--- config.mk ---
export PLATFORM = asap7
export DESIGN_NAME = operand_scatter_4way_16bit
export DESIGN_NICKNAME = d
export VERILOG_FILES = /design/src/rtl/operand_scatter_pkg.sv /design/src/rtl/operand_scatter_4way_16bit.sv
export SDC_FILE = /design/constraint.sdc
export NUM_CORES = 1
export LEC_CHECK = 0
export ABC_AREA = 1
export BUFFER_PORTS_ARGS = -buffer_cell BUFx2_ASAP7_75t_R
export CORE_AREA = 2 2 23.7 17.5
export CORNER = BC
export DETAILED_ROUTE_END_ITERATION = 16
export DIE_AREA = 0 0 25.7 19.5
export GPL_ROUTABILITY_DRIVEN = 0
export PLACE_DENSITY = 0.68
export SLEW_MARGIN = 0
export SYNTH_ARGS = -nofsm -noshare
export SYNTH_HDL_FRONTEND = slang
export SYNTH_SLANG_ARGS = --single-unit
--- constraint.sdc ---
# times in ps, capacitances in fF
create_clock -name clk -period 330 [get_ports clk]
set_clock_uncertainty 5 [all_clocks]
set_input_delay 33 -clock clk [delete_from_list [all_inputs] [get_ports clk]]
set_output_delay 33 -clock clk [all_outputs]
set_load 5 [all_outputs]
--- src/rtl/operand_scatter_pkg.sv ---
// Shared widths and collector state encoding for the 4-way operand scatter.
package operand_scatter_pkg;

  localparam int DATA_W = 16;
  localparam int LANES  = 4;

  typedef enum logic {
    ST_COLLECT = 1'b0,
    ST_FULL    = 1'b1
  } coll_state_e;

endpackage

--- src/rtl/operand_scatter_4way_16bit.sv ---
// Gathers serial words into a 4-lane parallel group; out_valid one cycle after the closing word.
// A closed group waiting on a busy output slot parks in FULL and drops in_ready until it moves.
module operand_scatter_4way_16bit #(
  parameter int DATA_W = operand_scatter_pkg::DATA_W,
  parameter int LANES  = operand_scatter_pkg::LANES
) (
  input  logic              clk,
  input  logic              reset,
  input  logic [DATA_W-1:0] in_data,
  input  logic              in_valid,
  input  logic              in_last,
  output logic              in_ready,
  output logic [DATA_W-1:0] out00,
  output logic [DATA_W-1:0] out01,
  output logic [DATA_W-1:0] out10,
  output logic [DATA_W-1:0] out11,
  output logic [2:0]        out_count,
  output logic              out_valid,
  input  logic              out_ready
);

  import operand_scatter_pkg::coll_state_e;
  import operand_scatter_pkg::ST_COLLECT;
  import operand_scatter_pkg::ST_FULL;

  coll_state_e       state_q;
  logic [2:0]        cnt_q;
  logic [DATA_W-1:0] buf_q [LANES];
  logic [DATA_W-1:0] grp_d [LANES];
  logic [DATA_W-1:0] out_q [LANES];
  logic [2:0]        out_count_q;
  logic              out_valid_q;
  logic              in_ready_q;
  logic              closing;
  logic              slot_free;

  // Unfilled lanes of buf_q are always zero, so the group only needs the new word dropped in.
  always_comb begin
    for (int i = 0; i < LANES; i++) grp_d[i] = buf_q[i];
    grp_d[cnt_q[1:0]] = in_data;
    closing   = in_last || (cnt_q == 3'd3);
    slot_free = !out_valid_q || out_ready;
  end

  always_ff @(posedge clk or posedge reset) begin
    if (reset) begin
      state_q     <= ST_COLLECT;
      cnt_q       <= 3'd0;
      out_count_q <= 3'd0;
      out_valid_q <= 1'b0;
      in_ready_q  <= 1'b0;
      for (int i = 0; i < LANES; i++) begin
        buf_q[i] <= '0;
        out_q[i] <= '0;
      end
    end else begin
      if (out_valid_q && out_ready) out_valid_q <= 1'b0;
      case (state_q)
        ST_COLLECT: begin
          in_ready_q <= 1'b1;
          if (in_valid && in_ready_q) begin
            if (closing && slot_free) begin
              for (int i = 0; i < LANES; i++) begin
                out_q[i] <= grp_d[i];
                buf_q[i] <= '0;
              end
              out_count_q <= cnt_q + 3'd1;
              out_valid_q <= 1'b1;
              cnt_q       <= 3'd0;
            end else begin
              for (int i = 0; i < LANES; i++) buf_q[i] <= grp_d[i];
              cnt_q <= cnt_q + 3'd1;
              if (closing) begin
                state_q    <= ST_FULL;
                in_ready_q <= 1'b0;
              end
            end
          end
        end
        ST_FULL: begin
          if (slot_free) begin
            for (int i = 0; i < LANES; i++) begin
              out_q[i] <= buf_q[i];
              buf_q[i] <= '0;
            end
            out_count_q <= cnt_q;
            out_valid_q <= 1'b1;
            cnt_q       <= 3'd0;
            state_q     <= ST_COLLECT;
            in_ready_q  <= 1'b1;
          end
        end
        default: state_q <= ST_COLLECT;
      endcase
    end
  end

  assign in_ready  = in_ready_q;
  assign out00     = out_q[0];
  assign out01     = out_q[1];
  assign out10     = out_q[2];
  assign out11     = out_q[3];
  assign out_count = out_count_q;
  assign out_valid = out_valid_q;

endmodule

# Word-level counts from Yosys, hierarchy flattened
# Index checks and enable logic that the tools add are counted.
# totals
latch_bits	0
romBits	0
ram_bits	0
reg_bits	137
out_inout_bits	69
in_bits	21
memories	0
# op_classes
shift	0
mux	34
n_eq_ne	4
addsub	1
order_cmp	2
n_bitwise	2
n_reduce_logical	9
n_mul	0
n_div	0
# ops
op	count
$mux W64	6
$pmux W64 S2	2
$bwmux W64	1
$demux W16 S2	1
$mux W3	6
$mux W16	1
$mux W1	12
$pmux W3 S2	2
$pmux W1 S2	3
$logic_and A1 B1 Y1	4
$ne A2 B2 Y1 const B	2
$add A3 B1 Y3 const B	1
$eq A3 B2 Y1 const B	1
$ge A3 B3 Y1 const B	1
$lt A3 B1 Y1 const B	1
$not A2 Y3	1
$reduce_and A3 Y1	1
$logic_or A1 B1 Y1	2
$ne A2 B1 Y1 const B	1
$reduce_and A2 Y1	1
$logic_not A1 Y1	1
$not A1 Y1	1

# Longest topological paths before layout
# Gate-level depths: netlist of the first run.
# depth
depth_word	9
ltp_mapped	10
mapped_depth_nobuf	6

# Least setup slack after synthesis of the first run
# OpenSTA, ideal clock, no wires.
# synth_path
kind	register to register
startpoint	register cnt_q[0]
endpoint	register out_count_q[0] (netlist: out_count[0])
required_time_ps	310.0
setup_time_ps	15.0
setup_slack_ps	123.3
arrival_ps	186.7
synth_period_minus_slack_ps	206.7
path_stages_with_launch	10
path_cell_list	DFFASRHQNx1 > BUFx4f > NOR2x2 > AOI21x1 > AOI21x1 > BUFx4f > NAND2x2 > BUFx12f > NAND2x2 > NAND2x1
# synth_via
elab_chain_len	5
# synth_rtl
item	line_no	source
from (decl)	operand_scatter_4way_16bit.sv:27	logic [2:0] cnt_q;
from (signal assigned)	operand_scatter_4way_16bit.sv:72	cnt_q <= cnt_q + 3'd1;
branches (longest 5 deep; another with $add A3 B1 Y3)	-	
to (signal assigned)	operand_scatter_4way_16bit.sv:67	out_count_q <= cnt_q + 3'd1;
to (signal assigned)	operand_scatter_4way_16bit.sv:86	out_count_q <= cnt_q;
to (decl)	operand_scatter_4way_16bit.sv:31	logic [2:0] out_count_q;
# Several ways; the timed one is not identified. The select of a mux whose other input is x is not followed.
# A chain may end at the register's enable or synchronous reset.

# Worst setup path in the final report of the first run
# layout_path
startpoint	register cnt_q[0]
endpoint	register out_q, in the netlist out01[13]
# layout_via
elab_chain_len	9
# layout_rtl
item	line_no	source
$not A2 Y3 (not written as such)	operand_scatter_4way_16bit.sv:40	grp_d[cnt_q[1:0]] = in_data;
$ge A3 B3 Y1 (not written as such) / $lt A3 B1 Y1 (equally long branches)	operand_scatter_4way_16bit.sv:40	
$logic_and A1 B1 Y1 (not written as such)	operand_scatter_4way_16bit.sv:40	
$mux W16 (not written as such)	operand_scatter_4way_16bit.sv:40	
$demux W16 S2	operand_scatter_4way_16bit.sv:40	
$bwmux W64	operand_scatter_4way_16bit.sv:40	
$mux W64	operand_scatter_4way_16bit.sv:62	if (closing && slot_free) begin
$mux W64	operand_scatter_4way_16bit.sv:61	if (in_valid && in_ready_q) begin
$pmux W64 S2	operand_scatter_4way_16bit.sv:58	case (state_q)
to (signal, indexed assignment)	operand_scatter_4way_16bit.sv:64	out_q[i] <= grp_d[i];
to (signal, indexed assignment)	operand_scatter_4way_16bit.sv:83	out_q[i] <= buf_q[i];
to (decl)	operand_scatter_4way_16bit.sv:30	logic [DATA_W-1:0] out_q [LANES];
# Parallel ways exist; a longest one is shown, timed or not. The select of a mux whose other input is x is not followed.

==> flow_summary.toml, run 1 <==
[die]
num_io_pins = 90
initial_core_util = 0.410
num_rows = 56
die_w_um = 25.7
fp.dieH_um = 19.5
fp.coreArea_sq_um = 327
dieArea_sq_um = 501

[synth]
synth.avg_cell_area_sq_um = 0.132
synth_cell_types = 22
synth_largest_area_cell = "DFFASRHQNx1"
synthTopCellsByArea = "DFFASRHQNx1, OAI21x1, NOR2x1, NAND2x1, NAND3x1"
yosysTopAreaCellShare = 0.388
yosysWarnings = 1
synth_seq_cells = 137
ys_async_sr_fraction = 1.00
synth_area_sq_um = 134
synth.most_common_cell = "NOR2x1"
synth_common_cells = "NOR2x1, OAI21x1, DFFASRHQNx1, NAND2x1, INVx1"
yosysSeqAreaShare = 0.388
syn_inst = 1013
ys.flop_type = "DFFASRHQNx1"

[pwr]
vdd_ir_drop_max_v = 0.0105
power_density_nw_per_um2 = 26700
leakage_nw = 78.1
p_total_mw = 4.12

[finish]
antenna_cells = 0
finalNetCount = 1234
drive_above_1_share = 0.160
design_area_sq_um = 154
final_util = 0.472
area_delta_synth_final_pct = 15.3

[critical_path]
path_class = "register to register"
critical-path-top-delay-family = "simple AND/OR/NAND/NOR gates"
cpMaxStageDelayCell = "DFFASRHQNx1"
worstPathCellList = "NOR2x2 -> AOI21x1 -> AOI21x1 -> BUFx6f -> NAND3x1 -> NAND2x1"
r2r_end = "out01[13]$_DFFE_PP0P_"
cpPeakStageDelay_ps = 66
reg2reg_from = "cnt_q[0]$_DFFE_PP0P_"
end_kind = "register"
crit_arrival_ps = 320
reg2reg_depth = 6
cp_common_cell = "AOI21x1"
cp_num_buf_inv = 1
rrSetupSlack_ps = 58
cp_max_fo = 68
critPathRequiredTime_ps = 378
crit_path_start_kind = "register"

[timing]
drv_slew = 0
worst_pin_slew_ps = 176
max_slew_margin = 0.450
setup_viol = 0
max_freq_ghz = 3.68
holdWs_ps = 5.15
fin_crit_sh = 0.824
rsz0062_at_grt = "no"
setup_tns_ps = 0
min_period_ps = 272
hold_viol_final = 0

[global_route]
grt_pass1_vias = 8260
track_usage = 0.0715
grt_pass1_wl_um = 4600
grt.overflow.total = 0
grt_max_degree = 83

[route]
drtIter0Drc = 147
m3RoutedLength_um = 1420
drc = 0
route.m4.wl_um = 282
m2_length_um = 1150
routedWlPerCell_um = 2.20
postRouteAntennaNets = 0
top_layer = "M5"
viasPerCell = 6.87
first_pass_iters = 4
drt_wl_total_um = 2940
vias = 9196

[cts]
cts_made_buffers = 17
cts_sinks = 137
clk_latency_ps = 61
htree_levels = 4
clock_path_buffers = 2
cts-root-buf = "BUFx8"
cts_tree = "done"
ctsResizeCount = 0
clkTransAtPathRegs_ps = 9

[flow_run]
maxCapViolations = 0

[placed_design]
hpwl_um = 1950
numPortBuffers = 89
placed_cell_area_sq_um = 146

[worst_hold_path]
holdCritPathClass = "input pin to async pin"

[run_status]
status = "finished clean"
## layout by cell type, fill, tap and decap left out
master,synthesis,layout
TIEHIx1,1,137
XOR2x2,1,1
NOR2x2,1,2
INVx4,0,2
NAND2x2,11,11
OR2x2,16,16
XNOR2x2,1,1
INVx5,0,3
NOR2x1,188,187
BUFx12,0,4
AOI21x1,5,5
BUFx8,0,4
NAND3x1,66,66
BUFx2,51,92
NAND2x1,130,130
OAI21x1,178,178
BUFx6f,5,10
INVx1,125,122
BUFx16f,0,17
AO21x1,68,68
INVx3,1,5
BUFx3,7,9
DFFASRHQNx1,137,137
AND2x2,17,17
INVx2,1,2
## timing repair
action / 4_1_cts / 5_1_grt
setup buffers: 0 / 0
setup endpoints to repair: 0 / 0
hold buffers: 1 / 1
hold endpoints to repair: 21 / 2
## stage by stage
stage	std cells	worst slack (ps)
floorplan	1149	36.4
global placement	1303	80.4
detailed placement	1303	78.3
CTS	1336	74.5
global route	1338	51.4
finish	1338	58.1
## cell type report
type                            instances  area (sq um)
Fill cell                            1693           172
Multi-Input combinational cell        682          70.7
Sequential cell                       137          51.9
Timing Repair Buffer                  111          9.20
Clock buffer                           25          6.84
Tie cell                              137          5.99
Inverter                              127          5.67
Tap cell                              112          3.27
Clock inverter                          7         0.627
## worst min-delay path, cell delays in order
cell and delay, ps:
BUFx2 10, BUFx2 12, BUFx2 13, INVx3 26
## cell families after synthesis
| kind of cell | share of synthesized area |
|---|---|
| other | 0.000327 |
| AO/OA/AOI/OAI | 0.204 |
| buffers and inverters | 0.0834 |
| AND/OR/NAND/NOR | 0.322 |
| XOR/XNOR | 0.00240 |
| flip-flops | 0.388 |
## report_power, final
part	total (mW)	switching (mW)	internal [mW]
Combinational	2.13	1.38	0.750
Sequential	1.08	0.151	0.933
Clock	0.909	0.309	0.600
Total	4.12	1.84	2.28
## metal layers
metal,vias up,GRT usage
M1,3436,-
M7,-,0
M5,0,0.0202
M2,5199,0.169
M3,471,0.138
M6,0,0
M4,90,0.0228
## sequential cells by signal, summed over array words and instances, names as in the netlist
| register | count |
|---|---|
| in_ready | 1 |
| out_count | 3 |
| out11 | 16 |
| out_valid | 1 |
| buf_q | 64 |
| out00 | 16 |
| state_q | 1 |
| out01 | 16 |
| cnt_q | 3 |
| out10 | 16 |
## how the worst max path moves through the flow
stage                     cells after the start                     to                  from
after floorplan                               1   buf_q[0]$_DFFE_PP0P_                 reset
after CTS                                     6  out01[15]$_DFFE_PP0P_  cnt_q[0]$_DFFE_PP0P_
after detailed placement                      6  out01[15]$_DFFE_PP0P_  cnt_q[0]$_DFFE_PP0P_
final                                         6  out01[13]$_DFFE_PP0P_  cnt_q[0]$_DFFE_PP0P_
after global placement                        6  out01[15]$_DFFE_PP0P_  cnt_q[0]$_DFFE_PP0P_
after global routing                          6  out01[13]$_DFFE_PP0P_  cnt_q[0]$_DFFE_PP0P_
No activity file was read; power rests on OpenSTA's default activity.
==> inputs of run 2 (changes only) <==
--- a/config.mk
+++ b/config.mk
@@ -5,14 +5,14 @@
 export SDC_FILE = /design/constraint.sdc
 export NUM_CORES = 1
 export LEC_CHECK = 0
-export ABC_AREA = 1
+export ABC_AREA = 0
 export BUFFER_PORTS_ARGS = -buffer_cell BUFx2_ASAP7_75t_R
-export CORE_AREA = 2 2 23.7 17.5
+export CORE_AREA = 2 2 20.5 15.2
 export CORNER = BC
 export DETAILED_ROUTE_END_ITERATION = 16
-export DIE_AREA = 0 0 25.7 19.5
+export DIE_AREA = 0 0 22.5 17.2
 export GPL_ROUTABILITY_DRIVEN = 0
-export PLACE_DENSITY = 0.68
+export PLACE_DENSITY = 0.69
 export SLEW_MARGIN = 0
 export SYNTH_ARGS = -nofsm -noshare
 export SYNTH_HDL_FRONTEND = slang
==> constraint.sdc (replaced) <==
# times in ps, capacitances in fF
create_clock -name clk -period 260 [get_ports clk]
set_clock_uncertainty 5 [all_clocks]
set_input_delay 26 -clock clk [delete_from_list [all_inputs] [get_ports clk]]
set_output_delay 26 -clock clk [all_outputs]
set_load 5 [all_outputs]
==> flow_summary.toml, run 2 <==
[synth]
synth_seq_cells = 137
synth_cell_types = 25
synth.avg_cell_area_sq_um = 0.152
synth_largest_area_cell = "DFFASRHQNx1"
synthTopCellsByArea = "DFFASRHQNx1, AOI21x1, OA211x2, AO22x1, INVx1"
yosysWarnings = 1
ys_async_sr_fraction = 1.00
yosysSeqAreaShare = 0.535
yosysTopAreaCellShare = 0.535
synth_area_sq_um = 97.0
ys.flop_type = "DFFASRHQNx1"
syn_inst = 640
synth_common_cells = "INVx1, DFFASRHQNx1, NAND2x1, AOI21x1, OA211x2"
synth.most_common_cell = "INVx1"

[route]
drc = 0
drtIter0Drc = 303
postRouteAntennaNets = 0
routedWlPerCell_um = 2.34
m2_length_um = 899
vias = 6985
m3RoutedLength_um = 1030
viasPerCell = 7.01
first_pass_iters = 4
drt_wl_total_um = 2330
route.m4.wl_um = 353

[die]
num_io_pins = 90
fp.coreArea_sq_um = 239
die_w_um = 22.5
num_rows = 48
dieArea_sq_um = 387
initial_core_util = 0.406
fp.dieH_um = 17.2

[placed_design]
numPortBuffers = 89
place_inst = 922
hpwl_um = 1490

[timing]
min_period_ps = 229
setup_tns_ps = 0
holdWs_ps = -6.35
setup_viol = 0
worst_pin_slew_ps = 168
fin_crit_sh = 0.880
drv_slew = 0
hold_viol_final = 5
max_freq_ghz = 4.37
max_slew_margin = 0.475
rsz0062_at_grt = "no"

[cts]
clock_path_buffers = 2
cts-root-buf = "BUFx4"
ctsResizeCount = 0
clk_latency_ps = 62
cts_tree = "done"
htree_levels = 4
cts_made_buffers = 17
clkTransAtPathRegs_ps = 13
cts_sinks = 137

[finish]
drive_above_1_share = 0.298
top_register = "buf_q"
fin_cells = 996
multi_input_area_sq_um = 34.1
n_fill_cell = 1268
area_delta_synth_final_pct = 20.9
final_cell_mix = "INVx1, DFFASRHQNx1, TIEHIx1"
finalNetCount = 909
antenna_cells = 0
largest_reg_flops = 64
register_area_sq_um = 51.9
final_common_cell = "INVx1"

[critical_path]
path_class = "register to register"
end_kind = "register"
crit_path_start_kind = "register"
cp_max_fo = 33
critPathRequiredTime_ps = 302
crit_arrival_ps = 271

[pwr]
leakage_nw = 51.5
vdd_ir_drop_max_v = 0.00849
power_density_nw_per_um2 = 33000

[global_route]
grt_max_degree = 70
grt_pass1_wl_um = 3510
track_usage = 0.0725
grt_pass1_vias = 5984
grt.overflow.total = 0

[flow_run]
maxCapViolations = 0

[run_status]
violations = "negative hold slack"
status = "finished with violations"

[worst_hold_path]
holdCritPathClass = "input pin to async pin"
## run 2: layout make-up
| class | instances | share of cell area |
|---|---|---|
| multi-input cells | 309 | 0.290 |
| inverters | 140 | 0.0526 |
| repair buffers | 146 | 0.0955 |
| well taps | 96 | 0.0239 |
| clock buffers | 26 | 0.0406 |
| clock inverters | 5 | 0.00323 |
| flip-flops and latches | 137 | 0.443 |
| tie cells | 137 | 0.0511 |
## run 2: final timing paths
| path | from | to | slack (ps) | cells past startpoint |
|---|---|---|---|---|
| max in group asynchronous | reset | buf_q[49]$_DFFE_PP0P_ | 193 | 5 |
| min in group clk | in_data[7] | buf_q[55]$_DFFE_PP0P_ | 2 | 3 |
| min reg2reg | out11[7]$_DFFE_PP0P_ | out11[7]$_DFFE_PP0P_ | 34 | 1 |
| min | reset | out11[10]$_DFFE_PP0P_ | -6 | 5 |
| max reg2reg | state_q$_DFF_PP0_ | out10[11]$_DFFE_PP0P_ | 31 | 7 |
| max | state_q$_DFF_PP0_ | out10[11]$_DFFE_PP0P_ | 31 | 7 |
## run 2: power by group
group          internal [mW]  switching (mW)
registers               1.21           0.243
clock network          0.512           0.319
logic                  0.610           0.973
## run 2: what timing repair did
item / in CTS / in global routing
endpoints found under the setup margin: 0 / 0
setup buffers: 0 / 0
hold endpoints to repair: 203 / 0
hold buffers: 43 / 0
## run 2: worst max-delay path: stages (launching register included)
cell         delay (ps)
DFFASRHQNx1          41
BUFx3                23
INVx2                13
AOI21x1              19
NOR3x1               14
BUFx3                27
OA211x2              46
AOI21x1              11
## run 2: cells by family after synthesis
logic type,after synthesis,share of synthesized area
compound gates,213,0.262
buf+inv,193,0.113
flops,137,0.535
simple gates,94,0.0861
xor+xnor,2,0.00331
other cells,1,0.000451
## run 2: per-stage QoR
stage / util / power [mW] / worst slack, ps / hold WS [ps] / area, sq um
after floorplan: - / 2.70 / 60.8 / 31.6 / 103
after detailed placement: 0.457 / 3.04 / 40.3 / 33.4 / 109
final: 0.492 / 3.87 / 31.2 / -6.35 / 117
after global placement: 0.457 / 3.03 / 42.1 / 33.2 / 109
after CTS: 0.492 / 3.89 / 37.9 / 0.0451 / 117
after global routing: 0.492 / 4.00 / 26.0 / 0.184 / 117
## run 2: metal layers
layer / vias to the layer above / GRT usage / share of wire
M7: - / 0 / 0
M6: 0 / 0 / 0
M5: 2 / 0.0143 / 0.022
M4: 64 / 0.0316 / 0.15
M3: 555 / 0.129 / 0.44
M2: 3908 / 0.182 / 0.39
M1: 2456 / - / -
==> inputs of run 3 (changes only) <==
--- a/config.mk
+++ b/config.mk
@@ -13,6 +13,7 @@
 export DIE_AREA = 0 0 22.5 17.2
 export GPL_ROUTABILITY_DRIVEN = 0
 export PLACE_DENSITY = 0.69
+export SETUP_SLACK_MARGIN = 40.0
 export SLEW_MARGIN = 0
 export SYNTH_ARGS = -nofsm -noshare
 export SYNTH_HDL_FRONTEND = slang
==> flow_summary.toml, run 3 (synthesis gave the netlist of run 2 again) <==
[global_route]
grt_pass1_vias = 5984
track_usage = 0.0725
grt_max_degree = 70
grt.overflow.total = 0
grt_pass1_wl_um = 3510

[cts]
cts-root-buf = "BUFx4"
clock_path_buffers = 2
htree_levels = 4
clkTransAtPathRegs_ps = 12
clk_latency_ps = 62
cts_tree = "done"
cts_sinks = 137
cts_made_buffers = 17

[timing]
setup_tns_ps = 0
worst_pin_slew_ps = 136
max_slew_margin = 0.574
rsz0062_at_grt = "yes"
hold_viol_final = 4
fin_ws_ps = 37.0
min_period_ps = 223
max_freq_ghz = 4.49
holdWs_ps = -3.47
setup_viol = 0
drv_slew = 0
fin_crit_sh = 0.858

[critical_path]
crit_arrival_ps = 265
critPathRequiredTime_ps = 302
cpMaxStageDelayCell = "DFFASRHQNx1"
path_class = "register to register"
rrSetupSlack_ps = 37
cp_common_cell = "AOI21x1"
cpPeakStageDelay_ps = 43
worstPathCellList = "BUFx4f -> INVx2 -> AOI21x1 -> NOR3x1 -> BUFx6f -> OA211x2 -> AOI21x1"
crit_path_start_kind = "register"
end_kind = "register"
cp_max_fo = 33

[route]
drc = 0
routedWlPerCell_um = 2.35
postRouteAntennaNets = 0
drtIter0Drc = 298
drt_wl_total_um = 2350
viasPerCell = 7.01
first_pass_iters = 4
vias = 7006

[die]
dieArea_sq_um = 387
num_io_pins = 90
initial_core_util = 0.406
die_w_um = 22.5
fp.dieH_um = 17.2
num_rows = 48
fp.coreArea_sq_um = 239

[finish]
final_common_cell = "INVx1"
largest_reg_flops = 64
top_register = "buf_q"
antenna_cells = 0
n_fill_cell = 1261
drive_above_1_share = 0.307
final_cell_mix = "INVx1, DFFASRHQNx1, TIEHIx1"
finalNetCount = 912
area_delta_synth_final_pct = 21.6

[placed_design]
hpwl_um = 1490
numPortBuffers = 89
place_ws_ps = 40.3

[pwr]
leakage_nw = 52.4
vdd_ir_drop_max_v = 0.00852
power_density_nw_per_um2 = 32900

[worst_hold_path]
holdCritPathClass = "input pin to async pin"

[run_status]
violations = "negative hold slack"
status = "finished with violations"

[flow_run]
maxCapViolations = 0
## run 3: cell type report
class                      count  area [sq um]  area share
timing repair buffer         149          11.7      0.0991
clock buffer                  26          4.77      0.0404
multi-input combinational    309          34.2       0.290
clock inverter                 5         0.379     0.00321
sequential                   137          51.9       0.440
tie                          137          5.99      0.0508
inverter                     140          6.17      0.0523
tap                           96          2.80      0.0237
## run 3: worst paths after layout
| check | startpoint | end | cells after the start |
|---|---|---|---|
| worst max-delay path | state_q$_DFF_PP0_ | out10[9]$_DFFE_PP0P_ | 7 |
| worst min register to register | out11[7]$_DFFE_PP0P_ | out11[7]$_DFFE_PP0P_ | 1 |
| worst max register to register | state_q$_DFF_PP0_ | out10[9]$_DFFE_PP0P_ | 7 |
| worst min-delay path | reset | out11[10]$_DFFE_PP0P_ | 5 |
| min in group clk | in_data[7] | buf_q[55]$_DFFE_PP0P_ | 3 |
| max in group asynchronous | reset | buf_q[41]$_DFFE_PP0P_ | 5 |
## run 3: report_power, final
group | switching [mW] | leakage (nW) | internal [mW]
Sequential | 0.244 | 15.3 | 1.21
Clock | 0.319 | 4.71 | 0.512
Combinational | 0.976 | 32.4 | 0.620
## run 3: timing repair
action | 4_1_cts | 5_1_grt
endpoints found under the setup margin | 18 | 125
endpoints found under the hold margin | 203 | 0
pin swaps | 0 | 8
hold buffers | 43 | 0
resized for setup | 1 | 16
setup buffers | 0 | 3
## run 3: stage by stage
| step | total power [mW] | util | area (sq um) | hold slack, ps | cells |
|---|---|---|---|---|---|
| 2_1_floorplan | 2.70 | - | 103 | 31.6 | 776 |
| 3_3_place_gp | 3.03 | 0.457 | 109 | 33.2 | 922 |
| 3_5_place_dp | 3.04 | 0.457 | 109 | 33.4 | 922 |
| 4_1_cts | 3.89 | 0.492 | 117 | 0.0451 | 996 |
| 5_1_grt | 4.01 | 0.494 | 118 | 0.184 | 999 |
| 6_report | 3.88 | 0.494 | 118 | -3.47 | 999 |
## run 3: per-layer routing
layer / routed length [um] / GRT usage / vias up
M1: - / - / 2462
M2: 912 / 0.182 / 3947
M3: 1040 / 0.129 / 533
M4: 346 / 0.0316 / 62
M5: 51 / 0.0143 / 2
M6: 1 / 0 / 0
M7: 0 / 0 / -
## run 3: critical path, delay by kind of cell, from the launching register on
family	cells	cell delay (ps)
buffers and inverters	3	55
AND/OR/NAND/NOR	1	18
flip-flops	1	43
AO/OA/AOI/OAI	3	71
